File: src/rtl/adc_sampler_pkg.sv
// adc_sampler_pkg: shared FSM states, LTC2308 config-word layout and helpers
package adc_sampler_pkg;

    typedef enum logic [2:0] {
        ST_IDLE,
        ST_CONV_PULSE,
        ST_CONV_WAIT,
        ST_SHIFT,
        ST_LATCH
    } sampler_state_e;

    localparam int CONV_PULSE_CYCLES = 2;

    localparam int CFG_SD  = 11;
    localparam int CFG_OS  = 10;
    localparam int CFG_S1  = 9;
    localparam int CFG_S0  = 8;
    localparam int CFG_UNI = 7;
    localparam int CFG_SLP = 6;

    // Single-ended, unipolar, awake; left-aligned so it shifts out MSB first.
    function automatic logic [11:0] cfg_word(input logic [2:0] ch);
        logic [11:0] w;
        w          = '0;
        w[CFG_SD]  = 1'b1;
        w[CFG_OS]  = ch[0];
        w[CFG_S1]  = ch[2];
        w[CFG_S0]  = ch[1];
        w[CFG_UNI] = 1'b1;
        w[CFG_SLP] = 1'b0;
        return w;
    endfunction

endpackage

File: src/rtl/sample_averager.sv
// sample_averager: box average of 2^AVG_LOG2 samples with a one-cycle valid pulse
module sample_averager #(
    parameter int AVG_LOG2 = 2
) (
    input  logic        clk,
    input  logic        reset_n,
    input  logic        clear,
    input  logic        in_valid,
    input  logic [11:0] in_data,
    output logic        out_valid,
    output logic [11:0] out_data
);
    localparam int AW = 12 + AVG_LOG2;
    localparam int CW = AVG_LOG2 + 1;

    logic [AW-1:0] acc_q;
    logic [AW-1:0] sum;
    logic [CW-1:0] cnt_q;
    logic [11:0]   data_q;
    logic          valid_q;
    logic          last;

    assign sum       = acc_q + AW'(in_data);
    assign last      = cnt_q == CW'((1 << AVG_LOG2) - 1);
    assign out_valid = valid_q;
    assign out_data  = data_q;

    // Accumulate kept samples; on the last one publish the truncated mean and restart
    always_ff @(posedge clk or negedge reset_n) begin
        if (!reset_n) begin
            acc_q   <= '0;
            cnt_q   <= '0;
            data_q  <= '0;
            valid_q <= 1'b0;
        end else begin
            valid_q <= in_valid && last && !clear;
            if (clear) begin
                acc_q <= '0;
                cnt_q <= '0;
            end else if (in_valid) begin
                acc_q <= last ? '0 : sum;
                cnt_q <= last ? '0 : cnt_q + 1'b1;
                if (last) data_q <= 12'(sum >> AVG_LOG2);
            end
        end
    end

endmodule

File: src/rtl/adc_feedback_sampler.sv
// adc_feedback_sampler: drives the LTC2308, captures one channel per period and box-averages it
module adc_feedback_sampler
    import adc_sampler_pkg::*;
#(
    parameter int CLK_DIV       = 2,
    parameter int CONV_CYCLES   = 80,
    parameter int SAMPLE_PERIOD = 250,
    parameter int CHANNEL       = 0,
    parameter int AVG_LOG2      = 2
) (
    input  logic        clock_50Min,
    input  logic        reset_n,
    input  logic        enable,
    output logic        ADC_CONVST,
    output logic        ADC_SCK,
    output logic        ADC_SDI,
    input  logic        ADC_SDO,
    output logic [11:0] V_feedback,
    output logic        sample_valid
);
    localparam int PW = $clog2(SAMPLE_PERIOD + 1);
    localparam int TW = $clog2(CONV_CYCLES + CONV_PULSE_CYCLES + 1);
    localparam int DW = $clog2(CLK_DIV + 1);

    sampler_state_e state_q, state_d;
    logic [PW-1:0]  per_q;
    logic [TW-1:0]  tmr_q;
    logic [DW-1:0]  div_q;
    logic [3:0]     bit_q;
    logic [11:0]    cfg_q;
    logic [11:0]    rx_q;
    logic           sck_q;
    logic           primed_q;
    logic           keep_q;
    logic           wrap;
    logic           start;
    logic           pulse_end;
    logic           wait_end;
    logic           half_end;
    logic           shift_end;
    logic           in_valid;

    assign wrap       = per_q == PW'(SAMPLE_PERIOD - 1);
    assign start      = enable && wrap && state_q == ST_IDLE;
    assign pulse_end  = tmr_q == TW'(CONV_PULSE_CYCLES - 1);
    assign wait_end   = tmr_q == TW'(CONV_CYCLES - 1);
    assign half_end   = div_q == DW'(CLK_DIV - 1);
    assign shift_end  = half_end && sck_q && bit_q == 4'd11;
    assign in_valid   = state_q == ST_LATCH && keep_q && enable;
    assign ADC_CONVST = state_q == ST_CONV_PULSE;
    assign ADC_SCK    = sck_q;
    assign ADC_SDI    = cfg_q[11];

    // Frame-rate counter, parked at zero while sampling is disabled
    always_ff @(posedge clock_50Min or negedge reset_n) begin
        if (!reset_n) per_q <= '0;
        else          per_q <= (!enable || wrap) ? '0 : per_q + 1'b1;
    end

    // FSM state register
    always_ff @(posedge clock_50Min or negedge reset_n) begin
        if (!reset_n) state_q <= ST_IDLE;
        else          state_q <= state_d;
    end

    // Frame sequencing; a wrap that finds the FSM busy is simply lost
    always_comb begin
        state_d = state_q;
        case (state_q)
            ST_IDLE:       state_d = start     ? ST_CONV_PULSE : ST_IDLE;
            ST_CONV_PULSE: state_d = pulse_end ? ST_CONV_WAIT  : ST_CONV_PULSE;
            ST_CONV_WAIT:  state_d = wait_end  ? ST_SHIFT      : ST_CONV_WAIT;
            ST_SHIFT:      state_d = shift_end ? ST_LATCH      : ST_SHIFT;
            ST_LATCH:      state_d = ST_IDLE;
            default:       state_d = ST_IDLE;
        endcase
    end

    // Dwell timer shared by the CONVST pulse and the conversion wait
    always_ff @(posedge clock_50Min or negedge reset_n) begin
        if (!reset_n) tmr_q <= '0;
        else          tmr_q <= (state_d == state_q && (state_q == ST_CONV_PULSE || state_q == ST_CONV_WAIT)) ? tmr_q + 1'b1 : '0;
    end

    // SCK divider and shift registers: SDI advances as SCK falls, SDO is taken as SCK rises
    always_ff @(posedge clock_50Min or negedge reset_n) begin
        if (!reset_n) begin
            div_q <= '0;
            sck_q <= 1'b0;
            bit_q <= '0;
            cfg_q <= '0;
            rx_q  <= '0;
        end else if (state_q == ST_SHIFT) begin
            div_q <= half_end ? '0 : div_q + 1'b1;
            if (half_end) begin
                sck_q <= !sck_q;
                if (!sck_q) begin
                    rx_q <= {rx_q[10:0], ADC_SDO};
                end else begin
                    cfg_q <= {cfg_q[10:0], 1'b0};
                    bit_q <= bit_q + 1'b1;
                end
            end
        end else begin
            div_q <= '0;
            sck_q <= 1'b0;
            bit_q <= '0;
            cfg_q <= (state_q == ST_CONV_WAIT && wait_end) ? cfg_word(3'(CHANNEL)) : '0;
        end
    end

    // The ADC returns the previous frame's conversion, so the first frame after enable only primes it
    always_ff @(posedge clock_50Min or negedge reset_n) begin
        if (!reset_n) begin
            primed_q <= 1'b0;
            keep_q   <= 1'b0;
        end else if (!enable) begin
            primed_q <= 1'b0;
            keep_q   <= 1'b0;
        end else if (start) begin
            keep_q   <= primed_q;
            primed_q <= 1'b1;
        end
    end

    sample_averager #(
        .AVG_LOG2(AVG_LOG2)
    ) u_avg (
        .clk      (clock_50Min),
        .reset_n  (reset_n),
        .clear    (!enable),
        .in_valid (in_valid),
        .in_data  (rx_q),
        .out_valid(sample_valid),
        .out_data (V_feedback)
    );

endmodule

File: config.mk
export PLATFORM = asap7
export DESIGN_NAME = adc_feedback_sampler
export DESIGN_NICKNAME = d
export VERILOG_FILES = /design/src/rtl/adc_sampler_pkg.sv /design/src/rtl/sample_averager.sv /design/src/rtl/adc_feedback_sampler.sv
export SDC_FILE = /design/constraint.sdc
export NUM_CORES = 1
export LEC_CHECK = 0
export BUFFER_PORTS_ARGS = -buffer_cell BUFx2_ASAP7_75t_R
export CAP_MARGIN = 20
export CELL_PAD_IN_SITES_DETAIL_PLACEMENT = 0
export CELL_PAD_IN_SITES_GLOBAL_PLACEMENT = 1
export CORE_MARGIN = 2
export CORE_UTILIZATION = 46
export CORNER = WC
export DETAILED_ROUTE_END_ITERATION = 6
export GPL_TIMING_DRIVEN = 0
export MAX_ROUTING_LAYER = M5
export PLACE_DENSITY_LB_ADDON = 0.1
export SKIP_LAST_GASP = 1
export SYNTH_ARGS = -nofsm -noshare
export SYNTH_HDL_FRONTEND = slang
export SYNTH_HIERARCHICAL = 1
export SYNTH_MINIMUM_KEEP_SIZE = 0
export SYNTH_SLANG_ARGS = --single-unit
File: constraint.sdc
# times in ps, capacitances in fF
create_clock -name clock_50Min -period 550 [get_ports clock_50Min]
set_input_delay 82.5 -clock clock_50Min [delete_from_list [all_inputs] [get_ports clock_50Min]]
set_output_delay 82.5 -clock clock_50Min [all_outputs]
set_load 3 [all_outputs]
==> results <==
- The adder-cell area share of the yosys netlist is 0.968%.
- The portion of synthesized cell area occupied by the leading cell type is 45.4%.
- The switching portion of total power is 30.4%.
- Counting flops and latches in the post-synthesis netlist gives 74.
- The number of distinct standard cells referenced by the synthesized netlist is 42.
- Of the total power, the clock network draws 50.0%.
- The remaining routing DRC violations is 0.
- The highest fanout seen on the critical path is 2.
- The parity-gate share of the synthesized area counting xor and xnor cells is 8.36%.
- The detailed-route via count is 4030.
- The final estimated routing congestion in global placement is 0.561.
- The final worst clock skew is 6.38 ps.
- The proportion of power drawn by combinational gates is 6.6%.
- The half-perimeter wire length after placement is 802 um.
- The clock transition at the registers of the reported paths is 35 ps.
- 0 antenna diodes ended up in the layout.
- The average wire per standard cell is 1.70 um.
- The count of nets left with antenna violations once routing finished came out at 0.
- The source-to-sink clock delay at the later pin of the worst-skew pair is 95 ps.
- After detailed routing, the M3 layer carries 567 um of wire.
- The number of setup violations in the final report is 0.
- The total length of routed wires is 1070 um.
- The total M4 wirelength after detailed routing is 51 um.
- The via count of the first global-routing pass is 3790.
- Counting I/O delays and the setup requirement, the final critical path takes 528 ps.
- The first-pass iteration count of the detailed router is 3.
- The fraction of final layout cells with drive strength greater than 1 is 32.6%.
- The kind of end point of the critical path is a flip-flop.
- The cell taking the most area after synthesis is DFFASRHQNx1.
- The minimum setup slack among reg-to-reg paths is 22 ps.
- The buffer depth of the longest clock path is 2.
- The source of the critical timing path is u_avg/acc_q[0]$_DFFE_PN0P_.
- After the first detailed-routing iteration, the DRC count stood at 129.
- Data on the critical path arrives at its endpoint at 619 ps.
- The overall die area is 243 um2.
- In this run the power density over the cells is 2390 nW/um2.
- Across the VDD grid, the largest voltage drop is 0.879 mV.
- The initial cell density of the core is 47.3%.
- Setup repair after global routing left no endpoint under its margin.
- The start point of the worst min-delay path is ADC_SDO.
- After synthesis, the largest family of logic cells by area is simple AND/OR/NAND/NOR gates.
- The sum of routed wire segments on M2 is 424 um.
- Per report_power, the sequential group accounts for 43.4% of the total.
- The number of maximum-capacitance violations is 0.
- The count of final hold-check violations is 0.
- Summed over all cells, the static leakage comes to 853 nW.
- The count of warnings emitted by yosys is 33.
- The flow ran to the end, and the final reports show no timing, DRC or antenna violations.
- The design internal power is 0.119 mW.
- After synthesis the cells add up to 61.7 um2.
- The layout-stage area growth over the synthesis result is 16.4%.
- After synthesis, the share of flip-flops with an asynchronous set or reset is 100%.
- The core area is 130 um2.
- The part of the cycle the worst path needs is 96.0%.
- Clock tree synthesis inserted a total of 9 buffers.
- The sort of element at the start of the critical path is a flip-flop.
- The maximum number of pins on one net before global-route repair is 39.
- The clock tree from TritonCTS is done.
- After layout, the design draws a total of 0.172 mW.
- The final layout contains 546 nets.
- After synthesis, the cell types taking the most area are DFFASRHQNx1, XNOR2x2, AND2x2.
- Counting the fill cells in the layout gives 728.
- Summed over all failing endpoints, the final setup total negative slack is 0 ps.
- Sequential cells were found to cover 45.4% of the synthesized design area.
- The total number of H-tree levels is 3.
- Global routing used 7.31% of the available tracks across all layers.
- After Yosys synthesis, and, or, nand and nor cells account for 19.8% of the synthesized area.
- The origin of the critical flop-to-flop path is u_avg/acc_q[0]$_DFFE_PN0P_.
- The overall overflow remaining after global route is 0.
- The synthesized netlist devotes 18.8% of its cell area to compound gates.
- From bottom edge to top edge, the die measures 15.6 um.
- The ratio of routed vias to standard cells is 6.40.
- The cell depth of the worst flop-to-flop path is 12.
- The count of input and output buffers is 19.
- The type of the setup path with the least slack is flip-flop to flip-flop.
- For this design, the sink count on the clock tree is 74.
- The most critical setup path has its endpoint at u_avg/acc_q[6]$_DFFE_PN0P_.
- The switching power of the nets is 0.0522 mW.
- The worst hold-check path type is primary input to flip-flop.
- At the worst endpoint, the required time is 641 ps.
- The tree is rooted in a BUFx4.
- The floorplan has 42 rows.
- The top-level port count is 20.
- Dividing the synthesized area by the synthesized cell count gives 0.144 um2.
- In the synthesized netlist, the number of instances is 428.
- The maximum achievable frequency is 1890 MHz.
- In the synthesized netlist the dominant register cell turns out to be DFFASRHQNx1.
- The slew at the pin with the worst max-slew slack is 104 ps.
- The headroom to the max-slew limit is 67.5%.
- The count of final max-slew check failures is 0.
- The worst register-to-register path ends at u_avg/acc_q[6]$_DFFE_PN0P_.
- The first global-routing pass estimated 1790 um of wire.
- From left edge to right edge, the die measures 15.6 um.
-- power by group through the flow --
stage	Sequential, mW	Combinational (mW)	Clock (mW)
finish	0.0746	0.0113	0.0860
global route	0.0745	0.0121	0.0925
CTS	0.0746	0.0112	0.0873
detailed placement	0.0768	0.0112	0
global placement	0.0769	0.00989	0
floorplan	0.0767	0.00666	0
-- layout by cell type (no fill, tap or decap), types with 15 or more instances in the layout --
master and count:
DFFASRHQNx1 74, TIEHIx1 74, INVx1 60, OR3x1 21
OAI21x1 15, OA21x2 21, AO21x1 32, BUFx2 41
NAND2x1 16, AND3x1 28, AND2x2 33, XNOR2x2 22
-- cells in the mapped netlist (all sizes together), types with 3 or more instances --
| cell | number |
|---|---|
| NOR3 | 4 |
| OAI21 | 15 |
| DFFASRHQN | 74 |
| NOR2 | 5 |
| XOR2 | 8 |
| AO221 | 3 |
| AO32 | 7 |
| MAJ | 3 |
| INV | 66 |
| BUF | 14 |
| OR3 | 21 |
| AND2 | 33 |
| OR5 | 3 |
| AOI21 | 5 |
| XNOR2 | 24 |
| OAI22 | 3 |
| OR4 | 4 |
| AND3 | 28 |
| OA211 | 5 |
| OR2 | 10 |
| NAND2 | 16 |
| AO22 | 4 |
| AO21 | 34 |
| OA21 | 21 |
| AND4 | 7 |
-- logic make-up after synthesis --
family / after synthesis
buf+inv: 80
simple gates: 132
xor+xnor: 32
other cells: 2
fa+ha+maj: 4
compound gates: 104
flops: 74
-- flip-flops by register name, indices dropped and copies added, names as in the netlist --
name / count
state_q: 3
ADC_SCK: 1
keep_q: 1
bit_q: 4
primed_q: 1
u_avg/out_data: 12
u_avg/cnt_q: 3
per_q: 8
div_q: 2
cfg_q: 5
rx_q: 12
u_avg/out_valid: 1
u_avg/acc_q: 14
tmr_q: 7
-- per-stage QoR --
step	setup slack (ps)	area, um2	instances	hold WS (ps)	util (%)
final	21.9	71.9	630	18.4	55.1
after global routing	0.986	71.9	630	7.63	55.1
after CTS	-2.17	71.6	626	9.32	54.9
after detailed placement	-38.8	69.4	605	80.9	53.2
after global placement	-34.3	68.7	603	79.7	52.7
after floorplan	-1.08	64.9	500	54.3	-
-- critical path: stages, from the launching register on --
cell and delay [ps]:
DFFASRHQNx1 91, INVx1 23, AND2x2 35, FAx1 39, INVx1 22, MAJx2 43
AO221x1 52, BUFx2 32, BUFx2 30, NAND2x1 20, XNOR2x2 59, AO32x1 47
BUFx2 30
-- per-layer routing --
metal / global-route usage, % / share of wire, %
M7: - / 0
M2: 11.5 / 40
M3: 12.0 / 53
M4: 2.17 / 4.8
M6: - / 0
M5: 1.58 / 2.7
-- repair_timing --
| item | 4_1_cts | 5_1_grt |
|---|---|---|
| endpoints found under the hold margin | 0 | 1 |
| hold buffers | 0 | 1 |
| setup buffers | 7 | 3 |
| resized for setup | 2 | 1 |
| endpoints found under the setup margin | 5 | 11 |
| pin swaps | 7 | 2 |
-- worst min path at each step --
stage / endpoint / slack [ps] / depth (start not counted)
after global placement: cfg_q[8]$_DFFE_PN0P_ / 80 / 1
after global routing: rx_q[0]$_DFFE_PN0P_ / 8 / 2
after CTS: rx_q[9]$_DFFE_PN0P_ / 9 / 2
after detailed placement: cfg_q[8]$_DFFE_PN0P_ / 81 / 1
final: rx_q[0]$_DFFE_PN0P_ / 18 / 2
after floorplan: ADC_SCK$_DFFE_PN0P_ / 54 / 0
-- cell type report --
type	count	area (um2)	share of cell area, %
multi-input cells	272	29.6	41.1
clock buffers	13	1.55	2.15
well taps	84	2.45	3.41
plain buffers	13	1.02	1.42
clock inverters	3	0.248	0.345
flip-flops and latches	74	28.1	39.0
inverters	66	2.97	4.14
repair buffers	31	2.78	3.87
tie cells	74	3.24	4.50
Power figures use the tool's default switching activity.
